$ cat src/rtl/if_id_pkg.sv
// Shared types for the IF/ID skid register: occupancy state and fetch bundle.
// Bundle geometry follows the default LANES/INST_W/PC_W configuration.
package if_id_pkg;

    localparam int PKG_LANES  = 4;
    localparam int PKG_INST_W = 16;
    localparam int PKG_PC_W   = 16;

    typedef enum logic [1:0] {
        EMPTY = 2'd0,
        ONE   = 2'd1,
        FULL  = 2'd2
    } state_t;

    typedef struct packed {
        logic [PKG_LANES*PKG_PC_W-1:0]   pc;
        logic [PKG_LANES*PKG_INST_W-1:0] inst;
        logic [PKG_LANES*PKG_PC_W-1:0]   recv_pc;
        logic [PKG_LANES-1:0]            pred;
        logic [PKG_LANES-1:0]            lane_mask;
    } bundle_t;

endpackage

$ cat src/rtl/if_id_entry.sv
// Load-enabled, clearable fetch-bundle register (main or skid slot).
// Clear wins over load so a flush always empties the slot.
module if_id_entry
    import if_id_pkg::*;
(
    input  logic    clk,
    input  logic    rst,
    input  logic    load,
    input  logic    clear,
    input  bundle_t d,
    output bundle_t q
);

    always_ff @(posedge clk or posedge rst) begin
        if (rst) begin
            q <= '0;
        end else if (clear) begin
            q <= '0;
        end else if (load) begin
            q <= d;
        end
    end

endmodule

$ cat src/rtl/if_id_skid_reg.sv
// Two-entry IF/ID skid register with registered in_rdy and flush.
// Define IF_ID_STALL_CNT_EN to add the saturating stall_cnt output.
module if_id_skid_reg
    import if_id_pkg::*;
#(
    parameter int LANES  = 4,
    parameter int INST_W = 16,
    parameter int PC_W   = 16
) (
    input  logic                    clk,
    input  logic                    rst,
    input  logic                    in_vld,
    output logic                    in_rdy,
    input  logic [LANES*PC_W-1:0]   pc_in,
    input  logic [LANES*INST_W-1:0] inst_in,
    input  logic [LANES*PC_W-1:0]   recv_pc_in,
    input  logic [LANES-1:0]        pred_in,
    input  logic [LANES-1:0]        lane_mask_in,
    input  logic                    flush,
    output logic                    out_vld,
    input  logic                    out_rdy,
    output logic [LANES*PC_W-1:0]   pc_out,
    output logic [LANES*INST_W-1:0] inst_out,
    output logic [LANES*PC_W-1:0]   recv_pc_out,
    output logic [LANES-1:0]        pred_out,
    output logic [LANES-1:0]        lane_mask_out
`ifdef IF_ID_STALL_CNT_EN
    ,
    output logic [15:0]             stall_cnt
`endif
);

    state_t  state;
    state_t  nxt;
    bundle_t in_b;
    bundle_t main_d;
    bundle_t main_q;
    bundle_t skid_q;
    logic    main_ld;
    logic    main_clr;
    logic    skid_ld;
    logic    skid_clr;
    logic    rdy_q;
    logic    xin;
    logic    xout;

    assign in_b = '{
        pc:        pc_in,
        inst:      inst_in,
        recv_pc:   recv_pc_in,
        pred:      pred_in,
        lane_mask: lane_mask_in
    };

    assign out_vld = (state != EMPTY);
    assign in_rdy  = rdy_q;
    assign xin     = in_vld && rdy_q;
    assign xout    = out_vld && out_rdy;

    always_comb begin
        nxt      = state;
        main_d   = in_b;
        main_ld  = 1'b0;
        main_clr = 1'b0;
        skid_ld  = 1'b0;
        skid_clr = 1'b0;
        if (flush) begin
            nxt      = EMPTY;
            main_clr = 1'b1;
            skid_clr = 1'b1;
        end else begin
            case (state)
                EMPTY: begin
                    if (xin) begin
                        nxt     = ONE;
                        main_ld = 1'b1;
                    end
                end
                ONE: begin
                    if (xin && xout) begin
                        main_ld = 1'b1;
                    end else if (xin) begin
                        nxt     = FULL;
                        skid_ld = 1'b1;
                    end else if (xout) begin
                        nxt      = EMPTY;
                        main_clr = 1'b1;
                    end
                end
                FULL: begin
                    if (xout) begin
                        nxt      = ONE;
                        main_d   = skid_q;
                        main_ld  = 1'b1;
                        skid_clr = 1'b1;
                    end
                end
                default: begin
                    nxt      = EMPTY;
                    main_clr = 1'b1;
                    skid_clr = 1'b1;
                end
            endcase
        end
    end

    // in_rdy is the registered "skid will be empty" so out_rdy never reaches it
    always_ff @(posedge clk or posedge rst) begin
        if (rst) begin
            state <= EMPTY;
            rdy_q <= 1'b1;
        end else begin
            state <= nxt;
            rdy_q <= (nxt != FULL);
        end
    end

    if_id_entry u_main (
        .clk   (clk),
        .rst   (rst),
        .load  (main_ld),
        .clear (main_clr),
        .d     (main_d),
        .q     (main_q)
    );

    if_id_entry u_skid (
        .clk   (clk),
        .rst   (rst),
        .load  (skid_ld),
        .clear (skid_clr),
        .d     (in_b),
        .q     (skid_q)
    );

    assign pc_out        = main_q.pc;
    assign inst_out      = main_q.inst;
    assign recv_pc_out   = main_q.recv_pc;
    assign pred_out      = main_q.pred;
    assign lane_mask_out = out_vld ? main_q.lane_mask : '0;

`ifdef IF_ID_STALL_CNT_EN
    always_ff @(posedge clk or posedge rst) begin
        if (rst) begin
            stall_cnt <= '0;
        end else if (out_vld && !out_rdy && stall_cnt != 16'hFFFF) begin
            stall_cnt <= stall_cnt + 16'd1;
        end
    end
`endif

endmodule

$ cat config.mk
export PLATFORM = ihp-sg13g2
export DESIGN_NAME = if_id_skid_reg
export DESIGN_NICKNAME = d
export VERILOG_FILES = /design/src/rtl/if_id_pkg.sv /design/src/rtl/if_id_entry.sv /design/src/rtl/if_id_skid_reg.sv
export SDC_FILE = /design/constraint.sdc
export NUM_CORES = 1
export LEC_CHECK = 0
export ABC_AREA = 1
export ABC_CLOCK_PERIOD_IN_PS = 26000
export BUFFER_PORTS_ARGS = -buffer_cell sg13g2_buf_4
export CAP_MARGIN = 10
export CELL_PAD_IN_SITES_DETAIL_PLACEMENT = 0
export CELL_PAD_IN_SITES_GLOBAL_PLACEMENT = 2
export CORE_MARGIN = 20
export CORE_UTILIZATION = 40
export CTS_CLUSTER_SIZE = 7
export DETAILED_ROUTE_END_ITERATION = 8
export GPL_TIMING_DRIVEN = 0
export PLACE_DENSITY = 0.91
export SLEW_MARGIN = 10
export SYNTH_ARGS = -nofsm -noshare
export SYNTH_HDL_FRONTEND = slang
export SYNTH_SLANG_ARGS = --single-unit
export TNS_END_PERCENT = 1
$ cat constraint.sdc
create_clock -name clk -period 26 [get_ports clk]
set_clock_uncertainty 0.15 [all_clocks]
set_input_delay 5.2 -clock clk [delete_from_list [all_inputs] [get_ports clk]]
set_output_delay 5.2 -clock clk [all_outputs]
set_load 0.02 [all_outputs]
Word-level counts from Yosys, hierarchy flattened
Index checks and enable logic that the tools add are counted.
{ "word_totals": {"regBits": 403, "in_bits": 205, "out_inout_bits": 202, "word_cells": 53} }
{ "op_classes": {"muxes": 29, "reduce_logical": 9, "eq_ne": 3} }
{ "ops": {"columns": ["operator", "n"], "rows": [
  ["$mux 200", 7],
  ["$mux 2", 6],
  ["$mux 1", 11],
  ["$pmux 2 s3", 1],
  ["$reduce_bool 2->1", 3],
  ["$mux 4", 1],
  ["$pmux 1 s2", 2],
  ["$reduce_or 2->1", 2],
  ["$logic_and 1x1->1", 3],
  ["$pmux 1 s3", 1],
  ["$eq 2x1->1 const B", 1],
  ["$eq 2x2->1 const B", 1],
  ["$logic_not 2->1", 1],
  ["$ne 2x2->1 const B", 1]
]} }

Depth between registers and ports, before layout
Gate-level depths: netlist (run 1).
{ "logic_depth": {"word_depth": 8, "ltp_mapped": 11, "mapped_depth_nobuf": 7} }

By module
From an unflattened synthesis (run 1), not the netlist that was laid out.
{ "hier_totals": {"cells_unflattened": 2002, "area_unflattened_um2": 38481.6} }
{ "modules_own_cells": {"columns": ["module", "instances", "cells_per_inst", "area_each_um2"], "rows": [
  ["if_id_entry", 2, 870, 16699.7],
  ["if_id_skid_reg", 1, 262, 5082.1]
]} }

Worst setup path after synthesis (run 1)
Ideal clock, no wire load.
{ "synth_path": {"kind": "input-to-reg", "start": "input port out_rdy", "end": "register u_main.q[0] in the netlist's numbering", "setup_slack_ns": 19.726, "required_ns": 25.732, "path_buffers": 4, "arrival_ns": 6.006, "setup_ns": 0.118, "path_stages": 10, "path_cell_list": "buf_8 nand3_1 inv_2 a21oi_2 buf_8 nor2_2 buf_16 buf_16 nand2_2 nand2_2"} }
{ "synth_between": {"elab_chain_cells": 7, "word_cells_on_any_way": 16, "classes_between": "13 x mux; 3 x reduce/logical"} }
{ "synth_lines": {"columns": ["item", "line", "rtl"], "rows": [
  ["start, declared", "if_id_skid_reg.sv:21", "input logic out_rdy,"],
  ["$logic_and 1x1->1 (*)", "if_id_skid_reg.sv:58", "assign xout = out_vld && out_rdy;"],
  ["$mux 1", "if_id_skid_reg.sv:85, if_id_skid_reg.sv:91", null],
  ["$mux 1", "if_id_skid_reg.sv:82", "end else if (xin) begin"],
  ["$mux 1", "if_id_skid_reg.sv:80", "if (xin && xout) begin"],
  ["$pmux 1 s2", "if_id_skid_reg.sv:72", "case (state)"],
  ["$mux 1", "if_id_skid_reg.sv:67", "if (flush) begin"],
  ["$mux 200 or $reduce_bool 2->1 (tied branches)", null, null],
  ["end signal, assigned", "if_id_entry.sv:16", "q <= '0;"],
  ["end signal, assigned", "if_id_entry.sv:18", "q <= '0;"],
  ["end signal, assigned", "if_id_entry.sv:20", "q <= d;"],
  ["end, declared", "if_id_entry.sv:11", "output bundle_t q"]
]} }
Every way passes the cells marked *; elsewhere a longest branch is shown, timed or not. The select of a mux whose other input is x is not followed.
A chain may end at the register's enable or synchronous reset.

Final worst setup path (run 1)
{ "layout_path": {"start": "input port in_vld", "end": "register u_main.q[146] in the netlist's numbering"} }
{ "layout_between": {"elab_chain_cells": 6, "word_cells_on_any_way": 12, "classes_between": "9 x mux; 3 x reduce/logical"} }
{ "layout_lines": {"columns": ["item", "line", "rtl"], "rows": [
  ["start, declared", "if_id_skid_reg.sv:12", "input logic in_vld,"],
  ["$logic_and 1x1->1 (*)", "if_id_skid_reg.sv:57", "assign xin = in_vld && rdy_q;"],
  ["$mux 1 or $logic_and 1x1->1 (tied branches)", "if_id_skid_reg.sv:82, if_id_skid_reg.sv:80", null],
  ["$mux 1", "if_id_skid_reg.sv:80", null],
  ["$pmux 1 s2 or $pmux 1 s3 (tied branches)", "if_id_skid_reg.sv:72", null],
  ["$mux 1", "if_id_skid_reg.sv:67", null],
  ["$mux 200 or $reduce_bool 2->1 (tied branches)", null, null]
]} }
Every way passes the cells marked *; elsewhere a longest branch is shown, timed or not.

==> reports/qor.txt, run 1 <==
Status: complete, but fails checks
Violated checks: max-fanout violations
Clock Latency Late Sink: 0.33 ns
Max-fanout violation count: 1
Avg Inst Size Synth: 15.4 um^2
CP arrival: 7.17 ns
Placement Cell Area: 0.0476 mm^2
DR WL Metal3: 53,500 um
Cell area after synthesis: 0.0401 mm^2
Syn_nets: 2,801
Worst-Margin Slew: 0.853 ns
All-Layer GR Usage: 10.1%
Starting Density: 40.4%
Synth top area share: 49.3%
Pwr dens: 33.7 mW/mm^2
R2R Path Start: state[1]
DRT iter0 DRCs: 775
Metal4 wire length: 750 um
Top cells by area, synth: dfrbpq_1 (49%), nand2_1 (22%), nand2_2 (11%)
Worst R2R Setup Slack: 23.59 ns
Final Cell Area: 0.0513 mm^2
Die Span Y: 357 um
WL final: 97,800 um
Largest net degree at the start of global routing: 17
Unrepaired setup endpoints after global routing: no
# rows: 83
Clock buffer depth: 3
Initial antenna violation count: 0
DP Worst Slack: 18.51 ns
Post-synthesis cell type count: 20
Layout Utilization: 51.6%
Fin crit share: 27.3%
Sinks on the clock net: 403
Die area: 0.127 mm^2
Post-CTS Setup Bufs: 0
Synth-to-layout area growth: 27.9%
CP endpoint kind: flip-flop
Well Taps: 0
Final Hold Vio Count: 0
H-tree levels: 4
Share of cells above drive strength 1: 31.9%
Final min period: 7.11 ns
Worst-path clk slew: 0.03 ns
Hpwl dp: 79,100 um
Final setup TNS: 0 ns
Fmax: 141 MHz
CP Class: in -> reg
CTS root buffer: buf_16
First-pass GRT wire length: 145,000 um
Post-synth top cells: nand2_1 (1,207), dfrbpq_1 (403), nand2_2 (400)
CTS tree: done
Slew headroom: 66.0%
Final WS setup: 18.89 ns
Peak VDD IR: 1310 uV
Pleak: 3440 nW
Final ANT Viol Nets: 0
Main synth FF type: dfrbpq_1
Max Cap Viol: 0
Post-CTS Resized: 0
Final Max Tran Viols: 0
Final Net Count: 3,505
Buffers on Ports: 404
Hold_buf cts: 0
Yosys warns: 1
GRT overflow: 0
Seq/Total Area, Yosys: 49.3%
Area leader, netlist: dfrbpq_1
Most frequent cell after synthesis: nand2_1
Worst hold margin: 0.132 ns
Routability cong.: 0.592
Critical path required time: 26.06 ns
Core area: 0.0992 mm^2
Via count: 17.8k
Flop and latch count out of synthesis: 403
Via density per instance: 5.38
Wire length on Metal2: 43,500 um
Crit path launch type: input pin
Post-DR wirelength/cell: 29.6 um
ANT cells: 0
IO Count: 407
Hold Path Class: reg -> reg
Crit path launch: in_vld
Chip width: 357 um
Mapped Cells: 2,596
Hold Startpoint: u_skid.q[50]
CTS Buf Count: 75
Crit-path max FO: 8
Final setup vio count: 0
Pre-antenna DRT Iters: 5
DRC: 0
Vias in the first global route: 19.5k
state kept, by name, indices dropped and copies added, names as in the netlist:
name	flops
u_main.q	200
u_skid.q	200
state	2
in_rdy	1
through the flow:
| stage | power (W) | instances |
|---|---|---|
| 6_report | 0.00173 | 3305 |
| 5_1_grt | 0.00177 | 3305 |
| 4_1_cts | 0.00173 | 3305 |
| 3_5_place_dp | 0.00106 | 3223 |
| 3_3_place_gp | 0.00108 | 3000 |
| 2_1_floorplan | 0.00100 | 2596 |
layer usage:
layer   share of wire, %  track usage (%)  vias up
Metal2                44             20.5     8088
Metal1                 -                -     9555
Metal5            0.0031                0        -
Metal4              0.77                0        2
Metal3                55             19.8      130
layout make-up:
class,count,area (um^2)
Buffer,356,5130
Clock buffer,82,3700
Fill cell,5629,48000
Inverter,8,50.8
Multi-Input combinational cell,1829,15100
Sequential cell,403,19700
Timing Repair Buffer,627,7480
kinds of logic after synthesis:
logic type,after synthesis,synth area share [%]
buf+inv,364,12.9
flops,403,49.3
simple gates,1824,37.7
compound gates,5,0.140
power by group:
group,switching [W],internal [W]
Combinational,0.0000876,0.0000823
Sequential,0.00000922,0.000876
Clock,0.000212,0.000455
Total,0.000309,0.00141
final timing paths:
check | to | depth (start not counted)
setup / recovery | u_main.q[146] | 12
min in group asynchronous | u_skid.q[170] | 4
hold / removal | u_skid.q[50] | 2
setup reg to reg | u_main.q[146] | 11
hold reg to reg | u_skid.q[50] | 2
max in group asynchronous | u_skid.q[13] | 7
layout by cell type (no fill, tap or decap), drive strengths merged:
cell type  count
a21oi          5
nand3b         1
dfrbpq       403
inv            8
nor2           7
nand3        203
buf         1065
nand2       1607
nor3           1
nor2b          1
and2           4
critical path, cell delays in order:
cell     delay [ns]
buf_4          0.07
inv_1          0.03
nor3_2         0.14
a21oi_2        0.10
buf_8          0.10
nor2_2         0.15
buf_16         0.13
buf_1          0.64
buf_16         0.23
buf_1          0.24
nand2_2        0.09
nand2_2        0.04
Power figures use the tool's default switching activity.
==> run 2: changes to the inputs <==
--- a/config.mk
+++ b/config.mk
@@ -6,17 +6,17 @@
 export NUM_CORES = 1
 export LEC_CHECK = 0
 export ABC_AREA = 1
-export ABC_CLOCK_PERIOD_IN_PS = 26000
+export ABC_CLOCK_PERIOD_IN_PS = 6700
 export BUFFER_PORTS_ARGS = -buffer_cell sg13g2_buf_4
 export CAP_MARGIN = 10
 export CELL_PAD_IN_SITES_DETAIL_PLACEMENT = 0
 export CELL_PAD_IN_SITES_GLOBAL_PLACEMENT = 2
 export CORE_MARGIN = 20
-export CORE_UTILIZATION = 40
+export CORE_UTILIZATION = 37
 export CTS_CLUSTER_SIZE = 7
 export DETAILED_ROUTE_END_ITERATION = 8
 export GPL_TIMING_DRIVEN = 0
-export PLACE_DENSITY = 0.91
+export PLACE_DENSITY = 0.85
 export SLEW_MARGIN = 10
 export SYNTH_ARGS = -nofsm -noshare
 export SYNTH_HDL_FRONTEND = slang
==> constraint.sdc (replaced) <==
create_clock -name clk -period 6.7 [get_ports clk]
set_clock_uncertainty 0.15 [all_clocks]
set_input_delay 1.34 -clock clk [delete_from_list [all_inputs] [get_ports clk]]
set_output_delay 1.34 -clock clk [all_outputs]
set_load 0.02 [all_outputs]
==> run 2 against run 1 <==
The run still ends with max-fanout violations unresolved. Die area grew 7.2%. Combinational power rose to 3.9 times the previous value. Cell area about the same. Core utilization down 3.7 points. Non-clock buffer count decreased by 1. Sequential cell count is the same. Power rose to 3.9 times the previous value. Via count increased by 0.91%. Sequential share of layout area about the same. First-iteration DRC count down 16%. Global-route usage fell by 0.60 points. Critical path type unchanged. Highest routed layer is now Metal4.
==> reports/qor.txt, run 2 (synthesis gave the netlist of run 1 again) <==
CTS Buf Count: 75
Final Net Count: 3,504
GRT overflow: 0
Peak VDD IR: 3860 uV
WL final: 99,500 um
Non-Filler Instances: 3,304
Final WS setup: 3.47 ns
DRC: 0
Worst-Margin Slew: 0.812 ns
First-pass GRT wire length: 148,000 um
Pre-antenna DRT Iters: 4
Status: complete, but fails checks
Core area: 0.107 mm^2
CP arrival: 3.28 ns
Final min period: 3.23 ns
Hold Path Class: reg -> reg
Buffers on Ports: 404
Vias in the first global route: 19.3k
Final Max Tran Viols: 0
Routability cong.: 0.571
Metal3 global-route usage: 16.5%
Share of cells above drive strength 1: 31.9%
CP endpoint kind: flip-flop
Final Hold Vio Count: 0
Most frequent cells in the layout: nand2_1 (1,207), buf_4 (455), buf_1 (419)
Hold_buf cts: 0
Fin crit share: 48.2%
Pwr dens: 131 mW/mm^2
Wire length on Metal2: 50,700 um
Crit-path max FO: 8
Via count: 17.9k
Final ANT Viol Nets: 0
Chip width: 369 um
Sinks on the clock net: 403
Post-DR wirelength/cell: 30.1 um
All-Layer GR Usage: 9.47%
Worst path max stage delay: 0.60 ns
Commonest non-fill, non-tap cell in the layout: nand2_1
Synth-to-layout area growth: 27.9%
# rows: 86
Worst hold margin: 0.132 ns
DR WL Metal3: 47,700 um
Max Cap Viol: 0
Fmax: 309 MHz
Slew headroom: 67.6%
Largest net degree at the start of global routing: 17
GR peak layer: Metal2
Hpwl dp: 80,500 um
CP Class: in -> reg
Crit path buf inv count: 7
Die area: 0.136 mm^2
DP Worst Slack: 3.10 ns
Max-fanout violation count: 1
Family with the most delay on the worst path: buffers and inverters
Clock Latency Late Sink: 0.32 ns
Unrepaired setup endpoints after global routing: no
Via density per instance: 5.43
Critical path required time: 6.75 ns
Metal4 wire length: 1180 um
DRT iter0 DRCs: 651
IO Count: 407
Clock buffer depth: 3
Violated checks: max-fanout violations
Crit path cell chain: buf_4 > inv_1 > nor3_2 > a21oi_2 > buf_8 > nor2_2 > buf_16 > buf_1 > buf_16 > buf_1 > nand2_2 > nand2_2
H-tree levels: 4
GR Util Metal4: 0.145%
Slowest CP cell: buf_1
CTS tree: done
GR Util Metal2: 21.8%
ANT cells: 0
Initial antenna violation count: 0
Post-CTS Resized: 0
Starting Density: 37.5%
Post-CTS Setup Bufs: 0
Worst-path clk slew: 0.02 ns
Top flop regs: u_main.q: 200 flops, u_skid.q: 200 flops, state: 2 flops
CTS root buffer: buf_16
Placement Cell Area: 0.0476 mm^2
Final Cell Area: 0.0512 mm^2
Crit path launch type: input pin
Die Span Y: 369 um
Pleak: 3900 nW
Final setup vio count: 0
Cells after DPL: 3,222
Well Taps: 0
Fillers: 6,303
[run 2: cell types whose count changed in the layout (fill, tap and decap cells not counted)]
cell and change:
buf_1 -1, inv_1 -1, inv_2 +1
[run 2: power by group]
group | switching, W | internal [W]
registers | 0.0000346 | 0.00340
logic | 0.000345 | 0.000319
clock network | 0.000826 | 0.00176
[run 2: per-layer routing]
metal / up-vias / part of all wire [%]
Metal1: 9558 / -
Metal2: 8209 / 51
Metal3: 169 / 48
Metal4: 0 / 1.2
Metal5: - / 0
[run 2: worst min-delay path, delay by kind of cell, from the launching register on]
family,cells,cell delay [ns]
flip-flops,1,0.17
AND/OR/NAND/NOR,2,0.08
[run 2: path summary, 6_finish.rpt]
check                      cells after the start             to  slack [ns]          start
min in group asynchronous                      4  u_skid.q[185]        1.43            rst
min                                            2  u_skid.q[161]        0.13  u_skid.q[161]
max                                           12   u_main.q[10]        3.47         in_vld
max in group asynchronous                      7   u_main.q[87]        4.05            rst
min reg2reg                                    2  u_skid.q[161]        0.13  u_skid.q[161]
max reg2reg                                   11   u_main.q[10]        4.31       state[1]
[run 2: metrics by stage]
step	total power [W]	setup TNS, ns	util, %
after floorplan	0.00384	0	-
after global placement	0.00413	-25.90	43.0
after detailed placement	0.00413	0	44.5
after CTS	0.00673	0	47.9
after global routing	0.00688	0	47.9
final	0.00669	0	47.9
[run 2: final cells by class]
cell class	count	area, um^2	area share, %
plain buffers	356	5130	10.0
multi-input cells	1829	15100	29.6
clock buffers	82	3700	7.22
inverters	8	52.6	0.103
repair buffers	626	7480	14.6
flip-flops and latches	403	19700	38.5
==> run 3: changes to the inputs <==
--- a/config.mk
+++ b/config.mk
@@ -5,18 +5,18 @@
 export SDC_FILE = /design/constraint.sdc
 export NUM_CORES = 1
 export LEC_CHECK = 0
-export ABC_AREA = 1
-export ABC_CLOCK_PERIOD_IN_PS = 6700
+export ABC_AREA = 0
+export ABC_CLOCK_PERIOD_IN_PS = 2600
 export BUFFER_PORTS_ARGS = -buffer_cell sg13g2_buf_4
 export CAP_MARGIN = 10
 export CELL_PAD_IN_SITES_DETAIL_PLACEMENT = 0
 export CELL_PAD_IN_SITES_GLOBAL_PLACEMENT = 2
 export CORE_MARGIN = 20
-export CORE_UTILIZATION = 37
+export CORE_UTILIZATION = 34
 export CTS_CLUSTER_SIZE = 7
 export DETAILED_ROUTE_END_ITERATION = 8
 export GPL_TIMING_DRIVEN = 0
-export PLACE_DENSITY = 0.85
+export PLACE_DENSITY = 0.81
 export SLEW_MARGIN = 10
 export SYNTH_ARGS = -nofsm -noshare
 export SYNTH_HDL_FRONTEND = slang
==> constraint.sdc (replaced) <==
create_clock -name clk -period 2.6 [get_ports clk]
set_clock_uncertainty 0.15 [all_clocks]
set_input_delay 0.52 -clock clk [delete_from_list [all_inputs] [get_ports clk]]
set_output_delay 0.52 -clock clk [all_outputs]
set_load 0.02 [all_outputs]
==> run 3 against run 2 <==
The flow still finishes with violations (max-fanout violations). Register-to-register slack lost 3.6 ns. Hold slack gained 0.013 ns. Final cell count shrank 14%. Die area grew 1.1%. Routed wire length shrank 6.1%. Core utilization shrank 3.1 points. First-iteration DRC count grew 0.31%. Sequential power grew to 2.6 times the previous value. Synthesized cell count shrank 16%. Combinational power grew 140%. Critical path type is now in -> async. Largest cell class unchanged.
==> reports/qor.txt, run 3 <==
Status: complete, but fails checks
Violated checks: max-fanout violations
Most frequent cells in the layout: buf_4 (432), buf_1 (414), inv_1 (404)
CTS tree: done
Top cells by area, synth: dfrbpq_1 (53%), mux2_1 (9.7%), a21o_1 (6.8%)
Core area: 0.108 mm^2
Yosys warns: 1
H-tree levels: 4
Switching Fraction: 17.6%
WL final: 93,400 um
Cells after DPL: 2,770
Hold_buf cts: 0
Clock group share of total power: 38.9%
CTS Buf Count: 75
Area leader, netlist: dfrbpq_1
Via count: 16.2k
Wire length on Metal2: 51,000 um
CTS root buffer: buf_16
Switching power: 0.00300 W
Post-CTS Resized: 0
CP endpoint kind: async pin
Sinks on the clock net: 403
Clock Latency Late Sink: 0.33 ns
Die Span Y: 371 um
Fmax: 520 MHz
Mapped Cells: 2,170
Most frequent cell after synthesis: inv_1
DR WL Metal3: 41,600 um
ANT cells: 0
Post-DR wirelength/cell: 32.8 um
Metal4 wire length: 819 um
Starting Density: 34.7%
Buffers on Ports: 404
Post-synthesis compound-gate area fraction: 11.9%
Hold Path Class: reg -> reg
Sequential share of power: 51.7%
CP Class: in -> async
CP arrival: 1.92 ns
Synth-to-layout area growth: 29.5%
Peak VDD IR: 8400 uV
Share of cells above drive strength 1: 21.4%
Vias in the first global route: 17.6k
Routability cong.: 0.565
Flop and latch count out of synthesis: 403
Syn_nets: 2,375
Commonest non-fill, non-tap cell in the layout: buf_4
Mux contribution to synthesized area: 9.74%
Well Taps: 0
Worst-Margin Slew: 0.397 ns
GRT overflow: 0
Max Cap Viol: 0
Combinational family with the most area after synthesis: buffers and inverters
Die area: 0.138 mm^2
Final Max Tran Viols: 0
Pleak: 4060 nW
Critical path required time: 2.60 ns
Hpwl dp: 74,400 um
Final Hold Vio Count: 0
Post-synthesis cell type count: 27
First-pass GRT wire length: 137,000 um
All-Layer GR Usage: 8.79%
Initial antenna violation count: 0
DRT iter0 DRCs: 653
Post-CTS Setup Bufs: 0
Top flop regs: u_main.q: 200 flops, u_skid.q: 200 flops, state: 2 flops
Internal Power: 0.0141 W
Chip width: 371 um
Crit-path max FO: 8
Final ANT Viol Nets: 0
Slew headroom: 84.2%
Max-fanout violation count: 1
Main synth FF type: dfrbpq_1
Combinational Power Share: 9.3%
Top layer in use: Metal4
Post-synth top cells: inv_1 (405), dfrbpq_1 (403), buf_1 (218)
Clock buffer depth: 3
Pre-antenna DRT Iters: 5
Unrepaired setup endpoints after global routing: no
Seq/Total Area, Yosys: 53.0%
Synth top area share: 53.0%
Worst-path clk slew: 0.02 ns
Largest net degree at the start of global routing: 17
# rows: 86
Crit path launch type: input pin
Xor and xnor fraction of the mapped netlist area: 0.0779%
Via density per instance: 5.67
Pwr dens: 354 mW/mm^2
Non-Filler Instances: 2,852
Simple-gate share of the synthesized area: 9.25%
Final setup vio count: 0
Final min period: 1.92 ns
Avg Inst Size Synth: 17.2 um^2
Final Net Count: 3,052
IO Count: 407
Total Power: 0.0171 W
Cell area after synthesis: 0.0373 mm^2
DRC: 0
Fin crit share: 73.9%
run 3: power groups by stage:
stage          Combinational (W)  Clock, W  Sequential [W]
2_1_floorplan           0.000821         0         0.00888
3_3_place_gp             0.00151         0         0.00893
3_5_place_dp             0.00161         0         0.00890
4_1_cts                  0.00162   0.00672         0.00884
5_1_grt                  0.00174   0.00696         0.00886
6_report                 0.00159   0.00665         0.00884
run 3: worst paths after layout:
kind,start,end,slack (ns),depth (start not counted)
max in group clk,state[0],u_main.q[7],0.76,10
min in group asynchronous,rst,u_skid.q[52],0.64,4
min reg2reg,u_skid.q[168],u_skid.q[168],0.14,2
max,rst,u_main.q[132],0.68,7
max reg2reg,state[0],u_main.q[7],0.76,10
min,u_skid.q[168],u_skid.q[168],0.14,2
run 3: per-stage QoR:
stage	setup slack [ns]	setup TNS [ns]	area [um^2]	util (%)	hold slack (ns)
3_5_place_dp	0.308	0	44600	41.4	0.138
5_1_grt	0.476	0	48300	44.9	0.0976
2_1_floorplan	0.837	0	37300	-	0.126
3_3_place_gp	-0.0328	-0.834	43100	40.1	0.136
4_1_cts	0.672	0	48300	44.9	0.103
6_report	0.678	0	48300	44.9	0.144
run 3: cell type report:
class                           count  area, um^2
Clock buffer                       82        3700
Inverter                          405        2220
Buffer                            336        3790
Fill cell                        6414       59300
Timing Repair Buffer              600        7290
Sequential cell                   403       19700
Multi-Input combinational cell   1026       11500
run 3: routing by layer:
layer   track usage [%]  vias to the layer above
Metal5                0                        -
Metal4           0.0491                        0
Metal3             14.1                      125
Metal2             21.7                     7619
Metal1                -                     8441
run 3: critical path, stage by stage:
cell,delay [ns]
buf_4,0.07
inv_8,0.03
buf_1,0.25
buf_1,0.24
buf_1,0.25
buf_1,0.28
buf_1,0.28
run 3: cell families after synthesis:
| family | count (synthesis) |
|---|---|
| AOI/OAI and AO/OA | 406 |
| xor gates and xnor gates | 2 |
| buffers and inverters | 741 |
| DFF | 403 |
| muxes | 200 |
| and+or+nand+nor | 418 |
